File: src/rtl/f_writeback_arbiter_pkg.sv
// f_writeback_arbiter_pkg: shared constants and types for the FP write-back port
package f_writeback_arbiter_pkg;
  localparam int N_FP_WB_REQ = 4;
  typedef enum logic [1:0] {FP_WB_ADD, FP_WB_MUL, FP_WB_DIV, FP_WB_LOAD} fp_wb_req_e;
  typedef logic [4:0] f_register_e;
  typedef logic [31:0] float_t;
endpackage

File: src/rtl/f_writeback_arbiter_rr_arbiter.sv
// rr_arbiter: round-robin arbiter with one-hot grant and an internal rotating pointer
module rr_arbiter #(
  parameter int N = 4
) (
  input  logic         clk,
  input  logic         rst_n,
  input  logic [N-1:0] req,
  input  logic         advance,
  output logic [N-1:0] grant
);
  localparam int PW = N > 1 ? $clog2(N) : 1;
  logic [PW-1:0] ptr, nxt, idx;
  // descending scan so the lowest offset from ptr is the last (winning) assignment
  always_comb begin
    grant = '0;
    nxt = ptr;
    idx = '0;
    for (int k = N - 1; k >= 0; k--) begin
      idx = PW'((int'(ptr) + k) % N);
      if (req[idx]) begin
        grant = '0;
        grant[idx] = 1'b1;
        nxt = PW'((int'(ptr) + k + 1) % N);
      end
    end
  end
  always_ff @(posedge clk or negedge rst_n)
    if (!rst_n) ptr <= '0;
    else if (advance && |grant) ptr <= nxt;
endmodule

File: src/rtl/f_writeback_arbiter.sv
// f_writeback_arbiter: round-robin FP register-file write-back with pending-write scoreboard
module f_writeback_arbiter
  import f_writeback_arbiter_pkg::*;
#(
  parameter int N_REQ  = N_FP_WB_REQ,
  parameter int ADDR_W = 5,
  parameter int DATA_W = 32
) (
  input  logic                    clk_i,
  input  logic                    rst_n_i,
  input  logic [N_REQ-1:0]        req_valid_i,
  output logic [N_REQ-1:0]        req_ready_o,
  input  logic [N_REQ*ADDR_W-1:0] req_addr_i,
  input  logic [N_REQ*DATA_W-1:0] req_data_i,
  input  logic                    issue_valid_i,
  input  logic [ADDR_W-1:0]       issue_addr_i,
  input  logic                    flush_i,
  output logic                    rf_we_o,
  output logic [ADDR_W-1:0]       rf_waddr_o,
  output logic [DATA_W-1:0]       rf_wdata_o,
  output logic [31:0]             busy_o
);
  logic [N_REQ-1:0]  grant;
  logic [ADDR_W-1:0] win_addr;
  logic [DATA_W-1:0] win_data;
  logic [31:0]       busy_nxt;
  rr_arbiter #(.N(N_REQ)) u_rr (
    .clk(clk_i),
    .rst_n(rst_n_i),
    .req(req_valid_i),
    .advance(|req_valid_i),
    .grant(grant)
  );
  assign req_ready_o = rst_n_i ? grant : '0;
  always_comb begin
    win_addr = '0;
    win_data = '0;
    for (int i = 0; i < N_REQ; i++)
      if (grant[i]) begin
        win_addr = req_addr_i[i*ADDR_W +: ADDR_W];
        win_data = req_data_i[i*DATA_W +: DATA_W];
      end
  end
  // issue set is applied last so it beats both a same-register clear and a flush
  always_comb begin
    busy_nxt = flush_i ? '0 : busy_o;
    if (rf_we_o) busy_nxt[rf_waddr_o] = 1'b0;
    if (issue_valid_i) busy_nxt[issue_addr_i] = 1'b1;
  end
  always_ff @(posedge clk_i or negedge rst_n_i)
    if (!rst_n_i) begin
      rf_we_o    <= 1'b0;
      rf_waddr_o <= '0;
      rf_wdata_o <= '0;
      busy_o     <= '0;
    end else begin
      rf_we_o <= |req_ready_o;
      busy_o  <= busy_nxt;
      if (|req_ready_o) begin
        rf_waddr_o <= win_addr;
        rf_wdata_o <= win_data;
      end
    end
endmodule

File: config.mk
export PLATFORM = asap7
export DESIGN_NAME = f_writeback_arbiter
export DESIGN_NICKNAME = d
export VERILOG_FILES = /design/src/rtl/f_writeback_arbiter_pkg.sv /design/src/rtl/f_writeback_arbiter_rr_arbiter.sv /design/src/rtl/f_writeback_arbiter.sv
export SDC_FILE = /design/constraint.sdc
export NUM_CORES = 1
export LEC_CHECK = 0
export BUFFER_PORTS_ARGS = -buffer_cell BUFx3_ASAP7_75t_R
export CELL_PAD_IN_SITES_DETAIL_PLACEMENT = 1
export CELL_PAD_IN_SITES_GLOBAL_PLACEMENT = 1
export CORE_ASPECT_RATIO = 0.8
export CORE_MARGIN = 2
export CORE_UTILIZATION = 40
export CORNER = WC
export DETAILED_ROUTE_END_ITERATION = 8
export PLACE_DENSITY_LB_ADDON = 0.1
export SYNTH_ARGS = -nofsm -noshare
export SYNTH_HDL_FRONTEND = slang
export SYNTH_SLANG_ARGS = --single-unit
export TNS_END_PERCENT = 100
File: constraint.sdc
# times in ps, capacitances in fF
create_clock -name clk_i -period 1076 [get_ports clk_i]
set_input_delay 107.6 -clock clk_i [delete_from_list [all_inputs] [get_ports clk_i]]
set_output_delay 107.6 -clock clk_i [all_outputs]
set_load 3 [all_outputs]
==> flow_metrics.env, run 1 <==
export IMPL_synth_comb_area_leader="compound AO/OA/AOI/OAI gates"
export IMPL_cp_required_ps=968
export IMPL_rsz0062_at_grt="false"
export IMPL_vias=6192
export IMPL_fp_coreArea_um2=171
export IMPL_synthSimpleGateAreaFrac_pct=9.01
export IMPL_drtIter0Drc=170
export IMPL_rows=43
export IMPL_grt_pass1_vias=5934
export IMPL_drcViolationCount=0
export IMPL_finalNetCount=979
export IMPL_crit_path_end_kind="output pin"
export IMPL_slowest_stage="DFFASRHQNx1"
export IMPL_path_class="reg -> out"
export IMPL_place_congestion=0.573
export IMPL_cts_buffers=9
export IMPL_path_cells="INVx2, NAND2x1, AO221x2, NOR2x1, BUFx3"
export IMPL_initial_core_util_pct=40.9
export IMPL_die_area_um2=297
export IMPL_ys_ff_latch=72
export IMPL_vias_per_cell=6.81
export IMPL_slew_headroom_pct=14.0
export IMPL_route_m3_wl_um=925
export IMPL_die_h_um=15.8
export IMPL_dpl_hpwl_um=1840
export IMPL_cts_resized=0
export IMPL_final_seq_area_um2=27.3
export IMPL_firstDrtPassIters=4
export IMPL_power_density_nw_per_um2=2610
export IMPL_worstReg2RegEnd="rf_wdata_o[26]$_DFFE_PN0P_"
export IMPL_grt_max_degree=76
export IMPL_fin_crit_sh_pct=60.2
export IMPL_crit_family="flip-flops"
export IMPL_hold_viol=0
export IMPL_fmax_mhz=1540
export IMPL_io_buffers=234
export IMPL_cts_setup_buffers=0
export IMPL_leakage_uw=0.929
export IMPL_ir_worst_vdd_uv=1170
export IMPL_finalSetupViolations=0
export IMPL_cp_max_fo=38
export IMPL_ys_seq_area_share_pct=39.1
export IMPL_clock_root_buffer="BUFx4"
export IMPL_grt_use_total_pct=9.12
export IMPL_cpPeakStageDelay_ps=141
export IMPL_clk_latency_ps=94
export IMPL_finalMaxSlewViolations=0
export IMPL_post_synth_cell_area_avg_um2=0.123
export IMPL_wl_per_cell_um=2.52
export IMPL_routed_wirelength_um=2290
export IMPL_whs_ps=19.7
export IMPL_syn_cell_area_um2=69.8
export IMPL_min_path_type="in -> async"
export IMPL_syn_to_final_growth_pct=32.1
export IMPL_outcome="finished clean"
export IMPL_ctsHoldBuffers=0
export IMPL_yosys_warnings=1
export IMPL_worst_r2r_path_depth=6
export IMPL_arrival_ps=541
export IMPL_wl_m4_um=314
export IMPL_synth_xor_area_share_pct=0
export IMPL_synth_cell_types=25
export IMPL_ff2ff_setup_slack_ps=487
export IMPL_htreeDepth=3
export IMPL_min_period_ps=648
export IMPL_cap_violations=0
export IMPL_synth_compound_area_share_pct=31.2
export IMPL_worstPathBufferInverterCount=2
export IMPL_skew_ps=6.25
export IMPL_clk_pin_slew_ps=34
export IMPL_cts_tree="built"
export IMPL_cts_max_path_buffers=2
export IMPL_wl_m2_um=790
export IMPL_worstMarginPinSlew_ps=275
export IMPL_n_antenna_cell=0
export IMPL_die_x_um=18.8
export IMPL_synthCells=567
export IMPL_grt_overflow_total=0
export IMPL_start_kind="register"
export IMPL_yosys_area_share_adder_pct=0
export IMPL_pin_count=235
export IMPL_r2r_start="u_rr.ptr[0]$_DFFE_PN0P_"
export IMPL_grt_pass1_wl_um=3330
export IMPL_setup_tns_final_ps=0
export IMPL_ant_nets=0
export IMPL_n_fill_cell=1339
export IMPL_drive_gt1_share_pct=36.9
export IMPL_cts_sinks=72
export IMPL_multi_input_comb_area_um2=28.1
## registers in the layout, summed over array words and instances (netlist names)
register / count
u_rr.ptr: 2
rf_waddr_o: 5
busy_o: 32
rf_we_o: 1
rf_wdata_o: 32
## worst reg2reg max path: stages (launching register included)
cell and delay [ps]:
DFFASRHQNx1 156, AND2x2 62, OA21x2 36, OR3x1 89, BUFx2 99, OA222x2 85, AOI22x1 23
## Yosys cell counts
library cell | count | area (µm²)
BUFx3 | 14 | 1.22
INVx2 | 1 | 0.0583
TIEHIx1 | 1 | 0.0437
AOI211x1 | 1 | 0.175
OA222x2 | 37 | 6.47
OA21x2 | 4 | 0.408
AO21x1 | 4 | 0.350
OA211x2 | 1 | 0.117
NOR2x1 | 5 | 0.437
AND3x1 | 24 | 2.10
NAND2x2 | 1 | 0.146
AO221x1 | 2 | 0.292
NAND2x1 | 35 | 3.06
OR4x1 | 1 | 0.102
AOI22x1 | 38 | 5.54
AO32x1 | 32 | 3.73
DFFASRHQNx1 | 72 | 27.3
AND2x2 | 2 | 0.175
BUFx6f | 5 | 0.729
AOI21x1 | 38 | 4.43
BUFx2 | 51 | 3.72
INVx1 | 192 | 8.40
OR3x1 | 3 | 0.262
BUFx12f | 1 | 0.262
OAI21x1 | 2 | 0.233
## placed cells by master, fill, tap and decap left out, types with 2 or more instances in the layout
master	instances
AND2x2	2
OAI21x1	2
OR3x1	3
INVx1	192
OA21x2	4
AO32x1	32
AOI21x1	38
AO21x1	3
BUFx3	234
BUFx2	6
BUFx4	9
INVx4	2
DFFASRHQNx1	72
AOI22x1	38
NAND2x1	35
INVx3	2
NOR2x1	5
AND3x1	24
TIEHIx1	72
OA222x2	37
## layout make-up
type                            instances  share of cell area, %
Multi-Input combinational cell        230                   30.5
Sequential cell                        72                   29.6
Timing Repair Buffer                  240                   22.8
Inverter                              193                   9.18
Tie cell                               72                   3.42
Tap cell                               86                   2.72
Clock buffer                           12                   1.49
Clock inverter                          4                  0.348
## how the worst max path moves through the flow
stage | start | endpoint | slack, ps | cells past startpoint
after CTS | u_rr.ptr[1]$_DFFE_PN0P_ | req_ready_o[2] | 425 | 5
after global routing | u_rr.ptr[1]$_DFFE_PN0P_ | req_ready_o[2] | 402 | 5
final | u_rr.ptr[1]$_DFFE_PN0P_ | req_ready_o[2] | 428 | 5
after global placement | u_rr.ptr[0]$_DFFE_PN0P_ | rf_wdata_o[22]$_DFFE_PN0P_ | 501 | 6
after detailed placement | u_rr.ptr[0]$_DFFE_PN0P_ | rf_wdata_o[26]$_DFFE_PN0P_ | 497 | 6
after floorplan | req_valid_i[0] | req_ready_o[3] | 626 | 7
## stage by stage
stage	instance area [µm²]	setup WS, ps	power [µW]	util (%)	instances
2_1_floorplan	72.9	626	167	-	638
3_3_place_gp	90.5	501	199	53.0	893
3_5_place_dp	90.5	497	201	53.0	893
4_1_cts	92.1	425	242	54.0	909
5_1_grt	92.1	402	251	54.0	909
6_report	92.1	428	240	54.0	909
## metal layers
layer	global-route usage, %	share of wire (%)	up-vias
M5	5.72	11	0
M3	15.8	40	492
M1	-	-	2276
M2	18.5	34	3249
M7	0	0	-
M6	0	0	0
M4	5.44	14	175
## cell families after synthesis
kind of cell | after synthesis
compound gates | 159
buf+inv | 264
flops | 72
other cells | 1
simple gates | 71
## where the power goes
part	switching (µW)	internal [µW]
combinational	63.1	56.5
sequential	12.8	65.1
clock	22.7	19.3
Note: power is estimated with default switching activity, not from simulation.
==> run 2: changes to the inputs <==
--- a/config.mk
+++ b/config.mk
@@ -10,7 +10,7 @@
 export CELL_PAD_IN_SITES_GLOBAL_PLACEMENT = 1
 export CORE_ASPECT_RATIO = 0.8
 export CORE_MARGIN = 2
-export CORE_UTILIZATION = 40
+export CORE_UTILIZATION = 37
 export CORNER = WC
 export DETAILED_ROUTE_END_ITERATION = 8
 export PLACE_DENSITY_LB_ADDON = 0.1
==> constraint.sdc (replaced) <==
# times in ps, capacitances in fF
create_clock -name clk_i -period 600 [get_ports clk_i]
set_input_delay 60 -clock clk_i [delete_from_list [all_inputs] [get_ports clk_i]]
set_output_delay 60 -clock clk_i [all_outputs]
set_load 3 [all_outputs]
==> run 2 against run 1 <==
Net effect: combinational power increased by 92%; clock power increased by 84%; clock-buffer cell count decreased by 2; worst hold slack got worse by 5.9 ps; die area increased by 6.2%; design area increased by 4.3%; utilization decreased by 1.1 points; register-to-register slack got worse by 400 ps; critical path depth unchanged.
==> flow_metrics.env, run 2 (synthesis gave the netlist of run 1 again) <==
export IMPL_crit_path_end_kind="output pin"
export IMPL_syn_to_final_growth_pct=37.7
export IMPL_fin_crit_sh_pct=94.8
export IMPL_dpl_hpwl_um=1820
export IMPL_htreeDepth=3
export IMPL_die_x_um=19.4
export IMPL_power_density_nw_per_um2=4620
export IMPL_min_period_ps=569
export IMPL_whs_endpoint="rf_wdata_o[12]$_DFFE_PN0P_"
export IMPL_clock_root_buffer="BUFx4"
export IMPL_cts_buffers=9
export IMPL_cts_max_path_buffers=2
export IMPL_start_kind="register"
export IMPL_worstReg2RegEnd="rf_wdata_o[7]$_DFFE_PN0P_"
export IMPL_grt_pass1_vias=6230
export IMPL_grt_use_total_pct=9.11
export IMPL_n_antenna_cell=0
export IMPL_setup_tns_final_ps=0
export IMPL_cap_violations=0
export IMPL_path_class="reg -> out"
export IMPL_cts_resized=0
export IMPL_cts_sinks=72
export IMPL_leakage_uw=0.980
export IMPL_dp_cells=896
export IMPL_drive_gt1_share_pct=40.0
export IMPL_ir_worst_vdd_uv=1480
export IMPL_min_path_type="in -> reg"
export IMPL_final_cell_mix="235 x BUFx3, 192 x INVx1, 72 x DFFASRHQNx1, 72 x TIEHIx1, 45 x BUFx2"
export IMPL_cp_max_fo=19
export IMPL_ff2ff_setup_slack_ps=91
export IMPL_routed_wirelength_um=2400
export IMPL_die_h_um=16.3
export IMPL_firstDrtPassIters=4
export IMPL_final_common_cell="BUFx3"
export IMPL_clk_latency_ps=95
export IMPL_finalNetCount=1025
export IMPL_slew_headroom_pct=23.7
export IMPL_finalSetupViolations=0
export IMPL_n_fill_cell=1384
export IMPL_cp_required_ps=540
export IMPL_io_buffers=234
export IMPL_worstMarginPinSlew_ps=244
export IMPL_rsz0062_at_grt="false"
export IMPL_hold_viol=0
export IMPL_hold_depth=4
export IMPL_grt_pass1_wl_um=3550
export IMPL_grt_overflow_total=0
export IMPL_drtIter0Drc=132
export IMPL_pin_count=235
export IMPL_vias=6363
export IMPL_r2r_start="u_rr.ptr[0]$_DFFE_PN0P_"
export IMPL_cts_tree="built"
export IMPL_vias_per_cell=6.65
export IMPL_initial_core_util_pct=38.4
export IMPL_worst_r2r_path_depth=8
export IMPL_fp_coreArea_um2=182
export IMPL_wl_per_cell_um=2.51
export IMPL_hold_start="req_data_i[76]"
export IMPL_ant_nets=0
export IMPL_rows=44
export IMPL_largestRegisters="busy_o: 32 flops, rf_wdata_o: 32 flops, rf_waddr_o: 5 flops"
export IMPL_postLayoutCoreUtil_pct=52.9
export IMPL_fmax_mhz=1760
export IMPL_die_area_um2=315
export IMPL_clk_pin_slew_ps=39
export IMPL_place_congestion=0.564
export IMPL_drcViolationCount=0
export IMPL_skew_ps=6.90
export IMPL_outcome="finished clean"
export IMPL_post_layout_nonfiller_instances=957
export IMPL_grt_max_degree=63
export IMPL_finalMaxSlewViolations=0
export IMPL_arrival_ps=509
run 2: how the worst max path moves through the flow:
stage | from | endpoint | slack [ps] | cells past startpoint
finish | u_rr.ptr[1]$_DFFE_PN0P_ | req_ready_o[2] | 31 | 5
global route | u_rr.ptr[1]$_DFFE_PN0P_ | req_ready_o[2] | 6 | 5
CTS | u_rr.ptr[0]$_DFFE_PN0P_ | req_ready_o[3] | 7 | 6
detailed placement | u_rr.ptr[0]$_DFFE_PN0P_ | rf_wdata_o[17]$_DFFE_PN0P_ | 92 | 6
global placement | u_rr.ptr[0]$_DFFE_PN0P_ | rf_wdata_o[22]$_DFFE_PN0P_ | 100 | 6
floorplan | u_rr.ptr[0]$_DFFE_PN0P_ | rf_wdata_o[18]$_DFFE_PN0P_ | 189 | 8
run 2: critical path, cell delays in order (launching register included):
cell	delay, ps
DFFASRHQNx1	144
INVx2	47
NAND2x1	39
AO221x2	103
NOR2x1	35
BUFx3	40
run 2: power breakdown:
part	total, µW	switching (µW)	internal (µW)	leakage [µW]
registers	137	19.9	117	0.160
clock network	77.3	45.5	31.7	0.0295
logic	230	121	108	0.791
run 2: metal layers:
layer / global-route usage (%) / up-vias / wire length [µm]
M1: - / 2374 / -
M2: 17.4 / 3370 / 785
M3: 16.4 / 471 / 1020
M4: 6.85 / 148 / 389
M5: 4.46 / 0 / 207
M6: 0 / 0 / 0
M7: 0 / - / 0
run 2: per-stage QoR:
stage          setup slack, ps  power, µW  instance area (µm²)  hold WS [ps]
6_report                  31.3        444                 96.1          13.8
5_1_grt                   6.45        463                 96.1          6.79
4_1_cts                   6.91        443                 95.7          9.53
3_5_place_dp              92.5        360                 90.7          67.0
3_3_place_gp               100        356                 90.7          67.3
2_1_floorplan              189        298                 72.9          31.8
run 2: area by class of cell:
class                           instances  area (µm²)  share of cell area (%)
Multi-Input combinational cell        232        28.3                    29.4
Tie cell                               72        3.15                    3.28
Tap cell                               88        2.57                    2.67
Clock buffer                           10        1.12                    1.17
Inverter                              193        8.46                    8.80
Clock inverter                          6       0.816                   0.850
Timing Repair Buffer                  284        24.4                    25.4
Sequential cell                        72        27.3                    28.4
run 2: what timing repair did:
item | CTS | global route
endpoints found under the setup margin | 2 | 1
cloned | 2 | 0
setup buffers | 0 | 4
endpoints found under the hold margin | 47 | 0
hold buffers | 39 | 0
==> run 3: changes to the inputs <==
--- a/config.mk
+++ b/config.mk
@@ -10,8 +10,9 @@
 export CELL_PAD_IN_SITES_GLOBAL_PLACEMENT = 1
 export CORE_ASPECT_RATIO = 0.8
 export CORE_MARGIN = 2
-export CORE_UTILIZATION = 37
+export CORE_UTILIZATION = 30
 export CORNER = WC
+export CTS_BUF_LIST = BUFx4_ASAP7_75t_R BUFx8_ASAP7_75t_R
 export DETAILED_ROUTE_END_ITERATION = 8
 export PLACE_DENSITY_LB_ADDON = 0.1
 export SYNTH_ARGS = -nofsm -noshare
==> constraint.sdc (replaced) <==
# times in ps, capacitances in fF
create_clock -name clk_i -period 590 [get_ports clk_i]
set_input_delay 59 -clock clk_i [delete_from_list [all_inputs] [get_ports clk_i]]
set_output_delay 59 -clock clk_i [all_outputs]
set_load 3 [all_outputs]
==> run 3 against run 2 <==
Net effect: non-clock buffer count grew 2; setup slack lost 9.7 ps; critical path depth is the same; cell count grew 1.3%; sequential power is essentially flat.
==> flow_metrics.env, run 3 (synthesis gave the netlist of run 1 again) <==
export IMPL_firstDrtPassIters=4
export IMPL_clk_latency_ps=96
export IMPL_final_seq_area_um2=27.3
export IMPL_cts_tree="built"
export IMPL_rsz0062_at_grt="false"
export IMPL_dp_slack_ps=77.7
export IMPL_finalPower_uw=445
export IMPL_routed_wirelength_um=2590
export IMPL_rows=49
export IMPL_die_h_um=17.6
export IMPL_finalSetupViolations=0
export IMPL_n_antenna_cell=0
export IMPL_fin_ws_ps=21.6
export IMPL_outcome="finished clean"
export IMPL_finalMaxSlewViolations=0
export IMPL_fp_coreArea_um2=224
export IMPL_setup_tns_final_ps=0
export IMPL_worstMarginPinSlew_ps=239
export IMPL_grt_overflow_total=0
export IMPL_cts_buffers=9
export IMPL_final_common_cell="BUFx3"
export IMPL_place_congestion=0.555
export IMPL_cap_violations=0
export IMPL_cp_required_ps=531
export IMPL_htreeDepth=3
export IMPL_placed_area_um2=91.4
export IMPL_start_kind="register"
export IMPL_wl_per_cell_um=2.67
export IMPL_hold_viol=0
export IMPL_initial_core_util_pct=31.1
export IMPL_vias_per_cell=6.68
export IMPL_largestRegisters="busy_o: 32 flops, rf_wdata_o: 32 flops, rf_waddr_o: 5 flops"
export IMPL_die_area_um2=371
export IMPL_multi_input_comb_area_um2=28.3
export IMPL_grt_pass1_vias=6209
export IMPL_min_path_type="in -> reg"
export IMPL_pin_count=235
export IMPL_drtIter0Drc=156
export IMPL_grt_max_degree=67
export IMPL_power_density_nw_per_um2=4620
export IMPL_cts_max_path_buffers=2
export IMPL_ir_worst_vdd_uv=1170
export IMPL_finalNetCount=1027
export IMPL_cts_sinks=72
export IMPL_drcViolationCount=0
export IMPL_vias=6476
export IMPL_drive_gt1_share_pct=40.2
export IMPL_arrival_ps=509
export IMPL_cp_max_fo=19
export IMPL_leakage_uw=0.979
export IMPL_crit_path_end_kind="output pin"
export IMPL_n_fill_cell=1545
export IMPL_syn_to_final_growth_pct=37.8
export IMPL_grt_pass1_wl_um=3690
export IMPL_clock_root_buffer="BUFx4"
export IMPL_skew_ps=7.35
export IMPL_clk_pin_slew_ps=39
export IMPL_stdcell_area_um2=96.2
export IMPL_fmax_mhz=1760
export IMPL_ant_nets=0
export IMPL_grt_use_total_pct=8.19
export IMPL_fin_crit_sh_pct=96.3
export IMPL_io_buffers=234
export IMPL_dpl_hpwl_um=1990
export IMPL_path_class="reg -> out"
export IMPL_min_period_ps=568
export IMPL_postLayoutCoreUtil_pct=42.9
export IMPL_final_cell_mix="235 x BUFx3, 192 x INVx1, 72 x DFFASRHQNx1, 72 x TIEHIx1, 46 x BUFx2"
export IMPL_slew_headroom_pct=25.4
export IMPL_die_x_um=21.0
run 3: path summary, 6_finish.rpt:
path | start | slack, ps | cells after the start | to
max in group asynchronous | rst_n_i | 459 | 3 | rf_wdata_o[10]$_DFFE_PN0P_
worst min register to register | rf_wdata_o[5]$_DFFE_PN0P_ | 83 | 1 | rf_wdata_o[5]$_DFFE_PN0P_
min in group asynchronous | rst_n_i | 17 | 3 | rf_wdata_o[30]$_DFFE_PN0P_
worst max-delay path | u_rr.ptr[1]$_DFFE_PN0P_ | 22 | 5 | req_ready_o[2]
worst max register to register | u_rr.ptr[0]$_DFFE_PN0P_ | 79 | 8 | rf_wdata_o[26]$_DFFE_PN0P_
worst min-delay path | req_data_i[77] | 12 | 4 | rf_wdata_o[13]$_DFFE_PN0P_
run 3: final cells by class:
cell class | count | area share (%)
clock inverters | 7 | 0.591
flip-flops and latches | 72 | 28.4
inverters | 193 | 8.79
clock buffers | 9 | 0.955
multi-input cells | 232 | 29.4
tie cells | 72 | 3.28
well taps | 98 | 2.97
repair buffers | 286 | 25.6
run 3: stage by stage:
| step | cells | hold slack, ps |
|---|---|---|
| 2_1_floorplan | 638 | 30.8 |
| 6_report | 969 | 12.4 |
| 4_1_cts | 967 | 7.91 |
| 3_3_place_gp | 910 | 63.3 |
| 5_1_grt | 969 | 5.88 |
| 3_5_place_dp | 910 | 63.0 |
run 3: critical path: stages, from the launching register on:
cell         delay, ps
DFFASRHQNx1        144
INVx2               47
NAND2x1             39
AO221x2            107
NOR2x1              36
BUFx3               40
run 3: power by group:
part	leakage, µW	total, µW	switching [µW]	internal [µW]
clock network	0.0237	70.1	44.2	25.9
logic	0.796	235	125	109
registers	0.160	139	20.5	119
total	0.979	445	190	254
run 3: routing by layer:
layer  global-route usage [%]  wire length, µm  vias up
M7                          0                0        -
M3                       14.9             1090      470
M6                          0                0        8
M5                       3.95              233        8
M4                       5.05              357      158
M1                          -                -     2378
M2                       16.6              907     3454
run 3: repair_timing:
item,in CTS,in global routing
hold endpoints to repair,43,0
cloned,2,0
setup endpoints to repair,2,2
setup buffers,0,2
resized for setup,0,0
hold buffers,39,0
pin swaps,0,0
